==> src/rtl/serial_addsub_pkg.sv <==
// Shared types and helpers for the digit-serial add/subtract unit.
package serial_addsub_pkg;

  typedef enum logic [1:0] {
    IDLE = 2'd0,
    RUN  = 2'd1,
    DONE = 2'd2
  } state_t;

  localparam logic OP_ADD = 1'b0;
  localparam logic OP_SUB = 1'b1;

  function automatic int unsigned ndig(input int unsigned width, input int unsigned digit);
    return width / digit;
  endfunction

endpackage

==> src/rtl/serial_addsub_digit_adder.sv <==
// One DIGIT-wide ripple slice; also exposes the carry into its MSB for overflow detection.
module digit_adder #(
  parameter int unsigned DIGIT = 4
) (
  input  logic [DIGIT-1:0] a,
  input  logic [DIGIT-1:0] b,
  input  logic             cin,
  output logic [DIGIT-1:0] sum,
  output logic             cout,
  output logic             cmsb
);

  logic [DIGIT:0] cy;

  always_comb begin
    cy    = '0;
    sum   = '0;
    cy[0] = cin;
    for (int i = 0; i < int'(DIGIT); i++) begin
      sum[i]   = a[i] ^ b[i] ^ cy[i];
      cy[i+1]  = (a[i] & b[i]) | (a[i] & cy[i]) | (b[i] & cy[i]);
    end
  end

  assign cout = cy[DIGIT];
  assign cmsb = cy[DIGIT-1];

endmodule

==> src/rtl/serial_addsub.sv <==
// Digit-serial signed/unsigned add/subtract with valid/ready handshake.
// Define SERIAL_ADDSUB_SAT_EN to add the sat port and signed saturation.
module serial_addsub
  import serial_addsub_pkg::*;
#(
  parameter int unsigned WIDTH = 16,
  parameter int unsigned DIGIT = 4
) (
  input  logic             clk,
  input  logic             rst_n,
  input  logic             in_valid,
  output logic             in_ready,
  input  logic [WIDTH-1:0] a,
  input  logic [WIDTH-1:0] b,
  input  logic             op,
`ifdef SERIAL_ADDSUB_SAT_EN
  input  logic             sat,
`endif
  output logic             out_valid,
  input  logic             out_ready,
  output logic [WIDTH-1:0] s,
  output logic             c,
  output logic             v,
  output logic             z,
  output logic             n
);

  localparam int unsigned NDIG = ndig(WIDTH, DIGIT);
  localparam int unsigned SW   = $clog2(WIDTH);
  localparam logic [SW-1:0] LAST_POS = SW'((NDIG - 1) * DIGIT);

  state_t           state;
  logic [WIDTH-1:0] a_r;
  logic [WIDTH-1:0] b_r;
  logic             op_r;
  logic             cy;
  logic [SW-1:0]    pos;
`ifdef SERIAL_ADDSUB_SAT_EN
  logic             sat_r;
`endif

  logic [DIGIT-1:0] dsum;
  logic             dcout;
  logic             dcmsb;
  logic             vraw;
  logic [WIDTH-1:0] s_nxt;
  logic [WIDTH-1:0] s_fin;

  digit_adder #(.DIGIT(DIGIT)) u_digit (
    .a    (a_r[pos +: DIGIT]),
    .b    (b_r[pos +: DIGIT]),
    .cin  (cy),
    .sum  (dsum),
    .cout (dcout),
    .cmsb (dcmsb)
  );

  assign vraw = dcmsb ^ dcout;

  // Merge the current digit into s; on the last digit this is the final result.
  always_comb begin
    s_nxt              = s;
    s_nxt[pos +: DIGIT] = dsum;
    s_fin              = s_nxt;
`ifdef SERIAL_ADDSUB_SAT_EN
    // On overflow the raw sign is inverted relative to the true result.
    if (sat_r && vraw) begin
      s_fin = s_nxt[WIDTH-1] ? {1'b0, {(WIDTH-1){1'b1}}} : {1'b1, {(WIDTH-1){1'b0}}};
    end
`endif
  end

  always_ff @(posedge clk or negedge rst_n) begin
    if (!rst_n) begin
      state     <= IDLE;
      in_ready  <= 1'b1;
      out_valid <= 1'b0;
      s         <= '0;
      c         <= 1'b0;
      v         <= 1'b0;
      z         <= 1'b0;
      n         <= 1'b0;
      a_r       <= '0;
      b_r       <= '0;
      op_r      <= OP_ADD;
      cy        <= 1'b0;
      pos       <= '0;
`ifdef SERIAL_ADDSUB_SAT_EN
      sat_r     <= 1'b0;
`endif
    end else begin
      case (state)
        IDLE: begin
          if (in_valid) begin
            a_r      <= a;
            b_r      <= b ^ {WIDTH{op}};
            op_r     <= op;
            cy       <= op;
            pos      <= '0;
`ifdef SERIAL_ADDSUB_SAT_EN
            sat_r    <= sat;
`endif
            in_ready <= 1'b0;
            state    <= RUN;
          end
        end
        RUN: begin
          s   <= s_nxt;
          cy  <= dcout;
          pos <= pos + SW'(DIGIT);
          if (pos == LAST_POS) begin
            s         <= s_fin;
            c         <= dcout ^ op_r;
            v         <= vraw;
            z         <= (s_fin == '0);
            n         <= s_fin[WIDTH-1];
            out_valid <= 1'b1;
            state     <= DONE;
          end
        end
        DONE: begin
          if (out_ready) begin
            out_valid <= 1'b0;
            in_ready  <= 1'b1;
            state     <= IDLE;
          end
        end
        default: begin
          state <= IDLE;
        end
      endcase
    end
  end

endmodule
==> config.mk <==
export PLATFORM = asap7
export DESIGN_NAME = serial_addsub
export DESIGN_NICKNAME = d
export VERILOG_FILES = /design/src/rtl/serial_addsub_pkg.sv /design/src/rtl/serial_addsub_digit_adder.sv /design/src/rtl/serial_addsub.sv
export SDC_FILE = /design/constraint.sdc
export NUM_CORES = 1
export LEC_CHECK = 0
export BUFFER_PORTS_ARGS = -buffer_cell BUFx2_ASAP7_75t_R
export CAP_MARGIN = 20
export CORE_AREA = 1 1 13.3 14.7
export CORNER = TC
export DETAILED_ROUTE_END_ITERATION = 16
export DIE_AREA = 0 0 14.3 15.7
export PLACE_DENSITY = 0.59
export RECOVER_POWER = 100
export SETUP_SLACK_MARGIN = 30.0
export SLEW_MARGIN = 20
export SYNTH_ARGS = -nofsm -noshare
export SYNTH_HDL_FRONTEND = slang
export SYNTH_SLANG_ARGS = --single-unit
==> constraint.sdc <==
# times in ps, capacitances in fF
create_clock -name clk -period 705 [get_ports clk]
set_input_delay 70.5 -clock clk [delete_from_list [all_inputs] [get_ports clk]]
set_output_delay 70.5 -clock clk [all_outputs]
set_load 2 [all_outputs]
==> impl_metrics.toml, run 1 <==
[timing]
holdWs_ps = 26.8
final.min_clock_period_ps = 595
finalSetupTns_ps = 0
clock_skew_ps = 4.14
worstMarginPinSlew_ps = 275
setup_viol = 0
rsz0062_at_grt = "no"
hold_violations = 0
slew_viol_final = 0
slew_headroom_pct = 14.1
timing.final.crit_share_pct = 84.3
fmax_mhz = 1680

[worst_setup_path]
startpoint_type = "flip-flop"
cpPeakStageDelay_ps = 138
end_kind = "flip-flop"
critPathMaxFanout = 21
critPathKind = "flip-flop to flip-flop"
arrival_ps = 651
crit_start = "pos[2]"
reg2reg_from = "pos[2]"
path_cells = "NOR2x1 > AO21x1 > AO21x1 > FAx1 > INVx1 > FAx1 > INVx1 > FAx1 > AO32x1 > OA211x2 > AO21x1 > AO32x1"
slowest_stage = "FAx1"
crit_required_ps = 762

[detailed_routing]
drt.antenna.violating_nets = 0
first_pass_iters = 2
remaining_drc_errors = 0
wire_per_inst_um = 1.68
wirelength_um = 950
drt-initial-drc-count = 78
vias = 3279
via_per_inst = 5.81

[clock_tree]
post-cts-setup-buffers = 0
htree_num_levels = 3
cts_root_buffer = "BUFx4"
cts-resized-gates = 0
cts_tree = "done"
clockBufferDepth = 2
clk_pin_slew_ps = 22
clk_latency_ps = 63
hold_buffers = 0
cts_made_buffers = 9
cts.sinks = 60

[place]
io_buffers = 58
dpl.hpwl_um = 714
postPlaceCellArea_um2 = 57.3
place_congestion = 0.525

[synthesis]
yosysTopAreaCell = "DFFASRHQNx1"
synth_most_common_cell = "DFFASRHQNx1"
ys_seq_area_share_pct = 46.9
yosys-top-cells-count = "DFFASRHQNx1, AO21x1, INVx1"
synth_top_cell_area_share_pct = 46.9
ys_top_cells_by_area = "DFFASRHQNx1, AO21x1, NAND2x1"
synth_seq_cells = 60
synth_cell_type_count = 28
ys.flop_type = "DFFASRHQNx1"
synth_area_um2 = 48.5
syn_area_per_cell_um2 = 0.141
ys_async_sr_fraction_pct = 100
syn_inst = 344
yosys_warnings = 1

[floorplanning]
die_h_um = 15.7
start_util_pct = 29.3
ios = 59
coreArea_um2 = 165
num_rows = 50
die_area_um2 = 225
die-width_um = 14.3

[finish]
syn2layout_area_growth_pct = 21.2
diodes = 0
layout-drive-gt1-share_pct = 35.6
postLayoutCellArea_um2 = 58.8
final_nets = 501
fin_util_pct = 35.6

[global_routing]
grt_max_degree = 61
grt_pass1_vias = 3133
grt_use_total_pct = 5.40
grt_pass1_wl_um = 1520
overflow = 0

[power_and_ir_drop]
vdd_drop_max_mv = 2.37
powerDensity_mw_per_mm2 = 11900
leakage_nw = 37.6

[worst_hold_path]
min_path_type = "primary input to flip-flop"
hp-start = "a[4]"

[flow_run]
drv_cap = 0

[status]
outcome = "complete, no violations"
## cell usage in the layout, fill, tap and decap left out, drive strengths merged
cell type  instances
OA21              30
TIEHI             60
NOR2              19
AND5               1
AND2              20
OR3                5
FA                 4
AND3               9
XOR2               9
DFFASRHQN         60
OA22               1
XNOR2              9
OR2                2
AOI22              1
OA211             13
NAND2             40
INV               49
AND4               1
OAI21              3
AO32               2
BUF               78
AOI21              4
AO21              44
## metal layers
metal	routed length, um	track usage [%]	vias up
M4	62	2.00	41
M1	-	-	1267
M3	460	10.4	142
M7	0	0	-
M5	45	2.39	0
M2	382	11.7	1829
M6	0	0	0
## path summary, 6_finish.rpt
check / to / slack (ps) / depth (start not counted)
min in group asynchronous: a_r[4] / 75 / 2
max in group asynchronous: in_ready / 528 / 2
max reg2reg: z / 110 / 12
min: a_r[4] / 27 / 2
min reg2reg: s[7] / 60 / 1
max: z / 110 / 12
## state kept, by name, indices dropped and copies added, names as in the netlist
| signal | count |
|---|---|
| a_r | 16 |
| b_r | 16 |
| s | 16 |
| pos | 2 |
| state | 2 |
| c | 1 |
| cy | 1 |
| in_ready | 1 |
| n | 1 |
| op_r | 1 |
| out_valid | 1 |
| v | 1 |
| z | 1 |
## through the flow
stage / worst slack, ps / power, W / cells
global route: 78.0 / 0.000731 / 564
CTS: 108 / 0.000712 / 564
global placement: 124 / 0.000631 / 549
detailed placement: 114 / 0.000636 / 549
finish: 110 / 0.000700 / 564
floorplan: 126 / 0.000569 / 403
## final cells by class
class | instances | area (um2)
Multi-Input combinational cell | 217 | 22.0
Timing Repair Buffer | 66 | 4.83
Fill cell | 841 | 107
Tie cell | 60 | 2.62
Inverter | 46 | 2.01
Clock inverter | 3 | 0.233
Sequential cell | 60 | 22.7
Tap cell | 100 | 2.92
Clock buffer | 12 | 1.47
## report_power, final
part	internal, W	switching (W)
Clock	0.0000400	0.0000372
Sequential	0.000171	0.0000378
Combinational	0.000197	0.000216
## worst max-delay path: cells and delay by family, from the launching register on
kind,cells,cell delay (ps)
compound gates,6,199
fa+ha+maj,3,188
buf+inv,2,36
flops,1,127
simple gates,1,32
## cells by family (layout without fill, tap and decap cells)
| family | Yosys count | in the layout | share of synthesized area (%) |
|---|---|---|---|
| AO/OA/AOI/OAI | 98 | 98 | 20.1 |
| AND/OR/NAND/NOR | 97 | 97 | 17.6 |
| buffers and inverters | 66 | 127 | 7.72 |
| flip-flops | 60 | 60 | 46.9 |
| XOR/XNOR | 18 | 18 | 5.95 |
| adder cells (fa/ha/maj) | 4 | 4 | 1.68 |
| other | 1 | 60 | 0.0901 |
Note: power is estimated with default switching activity, not from simulation.
==> run 2: changes to the inputs <==
Clock period 705 ps to 560 ps, I/O delays scaled along.
==> run 2 against run 1 <==
Critical path depth rose by 2. Count of clock-buffer cells in the layout rose by 2. Final cell count rose by 2.0%. Critical endpoint unchanged. Hold slack got worse by 19 ps. Global-route usage rose by 0.072 points. Highest routed layer unchanged.
==> impl_metrics.toml, run 2 (synthesis results as in run 1) <==
[timing]
finalWorstSetupSlack_ps = 43.6
rsz0062_at_grt = "no"
final.min_clock_period_ps = 516
setup_viol = 0
clock_skew_ps = 3.97
hold_violations = 0
fmax_mhz = 1940
worstMarginPinSlew_ps = 213
slew_viol_final = 0
finalSetupTns_ps = 0
holdWs_ps = 7.42
slew_headroom_pct = 33.4
timing.final.crit_share_pct = 92.2

[worst_setup_path]
cp_num_buf_inv = 4
startpoint_type = "flip-flop"
cp_top_family = "adder cells"
timing.rr.end = "z"
cpPeakStageDelay_ps = 68
slowest_stage = "FAx1"
crit_required_ps = 605
reg2reg_depth = 14
critPathMaxFanout = 12
reg2reg_from = "pos[2]"
critPathKind = "flip-flop to flip-flop"
cp_common_cell = "FAx1"
arrival_ps = 561
end_kind = "flip-flop"
path_cells = "BUFx2 > BUFx2 > NAND2x1 > OA211x2 > AO21x1 > FAx1 > INVx1 > FAx1 > FAx1 > INVx1 > AND2x2 > AO21x1 > AND5x1 > AO32x1"
rrSetupSlack_ps = 44

[finish]
final_nets = 511
syn2layout_area_growth_pct = 23.7
layout_common_cells = "BUFx2, DFFASRHQNx1, TIEHIx1, INVx1, AO21x1"
diodes = 0
final_common_cell = "BUFx2"
top_regs = "a_r x16, b_r x16, s x16"
layout-drive-gt1-share_pct = 37.7

[detailed_routing]
drt-initial-drc-count = 57
via_per_inst = 5.81
wirelength_um = 975
vias = 3343
remaining_drc_errors = 0
first_pass_iters = 2
drt.antenna.violating_nets = 0
wire_per_inst_um = 1.70

[power_and_ir_drop]
internal_power_w = 0.000550
p_seq_share_pct = 27.7
leakage_nw = 39.1
p_total_w = 0.000930
powerDensity_mw_per_mm2 = 15500
power_frac_comb_pct = 60.9
p_switching_w = 0.000379
vdd_drop_max_mv = 3.18
switching_share_pct = 40.8
p_clk_share_pct = 11.4

[place]
dpl.hpwl_um = 738
place_congestion = 0.532
io_buffers = 58
preCtsSetupSlack_ps = 43.6

[clock_tree]
htree_num_levels = 3
clk_pin_slew_ps = 21
cts_made_buffers = 9
clockBufferDepth = 2
cts_root_buffer = "BUFx4"
clk_latency_ps = 64
cts.sinks = 60
cts_tree = "done"

[global_routing]
overflow = 0
grt_max_degree = 43
grt_use_total_pct = 5.47
grt_pass1_vias = 3195
grt_pass1_wl_um = 1550

[floorplanning]
coreArea_um2 = 165
start_util_pct = 29.3
ios = 59
die-width_um = 14.3
die_h_um = 15.7
num_rows = 50
die_area_um2 = 225

[status]
outcome = "complete, no violations"

[worst_hold_path]
min_path_type = "primary input to async pin"

[flow_run]
drv_cap = 0
==> run 2: metal layers <==
| metal | wire length [um] | part of all wire [%] | vias to the layer above | global-route usage, % |
|---|---|---|---|---|
| M1 | - | - | 1288 | - |
| M2 | 381 | 39 | 1828 | 11.6 |
| M3 | 478 | 49 | 187 | 10.8 |
| M4 | 83 | 8.5 | 40 | 2.71 |
| M5 | 32 | 3.3 | 0 | 1.60 |
| M6 | 0 | 0 | 0 | 0 |
| M7 | 0 | 0 | - | 0 |
==> run 2: how the worst max path moves through the flow <==
stage	start	end	slack (ps)	cells past startpoint
after CTS	pos[2]	z	40	15
final	pos[2]	z	44	14
after floorplan	pos[2]	z	7	16
after global placement	pos[2]	z	50	15
after global routing	pos[2]	z	22	14
after detailed placement	pos[2]	z	44	15
==> run 2: power groups by stage <==
stage                     registers, W  clock network (W)  logic, W
after detailed placement      0.000261                  0  0.000554
after floorplan               0.000252                  0  0.000472
after global routing          0.000262           0.000111  0.000596
after global placement        0.000262                  0  0.000549
final                         0.000257           0.000106  0.000567
after CTS                     0.000258           0.000106  0.000555
==> run 2: metrics by stage <==
step                      cell area (um2)  instances  util, %
after floorplan                      51.4        403        -
after global placement               57.5        550     34.7
after detailed placement             57.5        550     34.7
after CTS                            59.4        566     35.9
after global routing                 60.0        575     36.3
final                                60.0        575     36.3
==> run 2: what timing repair did <==
| item | CTS | global route |
|---|---|---|
| gates resized for setup | 0 | 3 |
| setup endpoints to repair | 0 | 1 |
| setup buffers | 0 | 9 |
| hold buffers | 0 | 0 |
==> run 2: layout make-up <==
class | count | area, um2
clock buffers | 14 | 1.75
fillers | 838 | 105
inverters | 46 | 2.04
flip-flops and latches | 60 | 22.7
tie cells | 60 | 2.62
clock inverters | 2 | 0.160
multi-input cells | 217 | 22.1
repair buffers | 76 | 5.74
well taps | 100 | 2.92
==> run 3: changes to the inputs <==
Settings changed: PLACE_DENSITY 0.59 to 0.6, SKIP_LAST_GASP set to 1.
Clock period 560 ps to 460 ps, I/O delays scaled along.
==> run 3 against run 2 <==
The run now ends with setup timing unresolved. Sequential share of layout area decreased by 0.58 points. Highest routed layer unchanged. Global-route usage grew 0.094 points. Sequential cell count unchanged. Count of clock-buffer cells in the layout rose by 1.
==> impl_metrics.toml, run 3 (synthesis results as in run 1) <==
[status]
outcome = "complete, but fails checks"
failed_checks = "setup timing"

[place]
dpl.hpwl_um = 747
postPlaceCellArea_um2 = 58.4
place_congestion = 0.534
io_buffers = 58

[power_and_ir_drop]
powerDensity_mw_per_mm2 = 18700
internal_power_w = 0.000683
power_frac_comb_pct = 61.4
p_switching_w = 0.000457
p_clk_share_pct = 11.2
vdd_drop_max_mv = 4.86
switching_share_pct = 40.1
leakage_nw = 40.2
p_seq_share_pct = 27.4
p_total_w = 0.00114

[timing]
final.min_clock_period_ps = 499
slew_viol_final = 0
slew_headroom_pct = 33.4
finalSetupTns_ps = -39.1
clock_skew_ps = 3.85
holdWs_ps = 4.38
setup_viol = 1
worstMarginPinSlew_ps = 213
finalWorstSetupSlack_ps = -39.1
timing.final.crit_share_pct = 109
rsz0062_at_grt = "yes"
hold_violations = 0
fmax_mhz = 2000

[finish]
seq_area_um2 = 22.7
layout_common_cells = "BUFx2, DFFASRHQNx1, TIEHIx1, AO21x1, INVx1"
syn2layout_area_growth_pct = 25.6
final_nets = 523
postLayoutCellArea_um2 = 61.0
top_regs = "a_r x16, b_r x16, s x16"
diodes = 0
final_common_cell = "BUFx2"
layout-drive-gt1-share_pct = 39.1
multiInputGateArea_um2 = 22.0
nFillCells = 807

[clock_tree]
cts_root_buffer = "BUFx4"
cts-resized-gates = 0
clk_latency_ps = 62
htree_num_levels = 3
cts_tree = "done"
clockBufferDepth = 2
cts.sinks = 60
cts_made_buffers = 9
clk_pin_slew_ps = 19

[floorplanning]
die_h_um = 15.7
num_rows = 50
die-width_um = 14.3
die_area_um2 = 225
start_util_pct = 29.3
ios = 59
coreArea_um2 = 165

[worst_setup_path]
arrival_ps = 542
startpoint_type = "flip-flop"
end_kind = "flip-flop"
crit_required_ps = 503
reg2reg_from = "pos[2]"
crit_start = "pos[2]"
critPathMaxFanout = 12
critPathKind = "flip-flop to flip-flop"

[detailed_routing]
wirelength_um = 971
vias = 3372
first_pass_iters = 2
drt-initial-drc-count = 50
remaining_drc_errors = 0
wire_per_inst_um = 1.66
via_per_inst = 5.75
drt.antenna.violating_nets = 0

[worst_hold_path]
min_path_type = "primary input to flip-flop"
hp-start = "a[11]"

[global_routing]
grt_pass1_vias = 3246
overflow = 0
grt_use_total_pct = 5.57
grt_max_degree = 41
grt_pass1_wl_um = 1580

[flow_run]
drv_cap = 0
run 3: per-stage QoR:
stage | setup WS (ps) | cells | utilization [%]
2_1_floorplan | -92.0 | 403 | -
3_3_place_gp | -27.8 | 560 | 35.3
3_5_place_dp | -36.5 | 560 | 35.3
4_1_cts | -38.6 | 576 | 36.5
5_1_grt | -59.8 | 586 | 36.8
6_report | -39.1 | 586 | 36.8
run 3: path summary, 6_finish.rpt:
| kind | to | slack, ps | depth (start not counted) |
|---|---|---|---|
| max | z | -39 | 15 |
| min | a_r[11] | 4 | 2 |
| max reg2reg | z | -39 | 15 |
| min reg2reg | s[7] | 61 | 1 |
| max in group asynchronous | b_r[12] | 323 | 2 |
| min in group asynchronous | a_r[5] | 16 | 1 |
run 3: critical path: stages (launching register included):
cell and delay, ps:
DFFASRHQNx1 61, BUFx6f 26, NAND2x1 10, OA211x2 36, AO21x1 28, FAx1 25
INVx1 17, FAx1 22, INVx1 18, FAx1 39, FAx1 68, INVx1 25
AND2x2 24, AO21x1 18, AND5x1 37, AO32x1 25
run 3: per-layer routing:
metal / track usage (%) / wire (um) / part of all wire (%)
M2: 11.9 / 374 / 39
M3: 11.0 / 488 / 50
M4: 1.93 / 70 / 7.2
M5: 2.41 / 37 / 3.8
M6: 0 / 0 / 0
M7: 0 / 0 / 0
run 3: layout make-up:
cell class / instances / share of cell area [%]
Clock buffer: 15 / 3.11
Inverter: 46 / 3.40
Multi-Input combinational cell: 217 / 36.1
Sequential cell: 60 / 37.3
Tap cell: 100 / 4.78
Tie cell: 60 / 4.30
Timing Repair Buffer: 88 / 11.0
run 3: power groups by stage:
stage                     logic, W  clock network (W)  registers [W]
after global routing      0.000736           0.000135       0.000318
after floorplan           0.000574                  0       0.000307
after global placement    0.000694                  0       0.000317
after detailed placement  0.000698                  0       0.000318
final                     0.000700           0.000128       0.000313
after CTS                 0.000706           0.000130       0.000314
run 3: timing repair:
action,CTS,global route
hold buffers,0,9
endpoints found under the hold margin,0,9
endpoints found under the setup margin,6,8
setup buffers,1,1
gates cloned,0,0
pin swaps,0,0
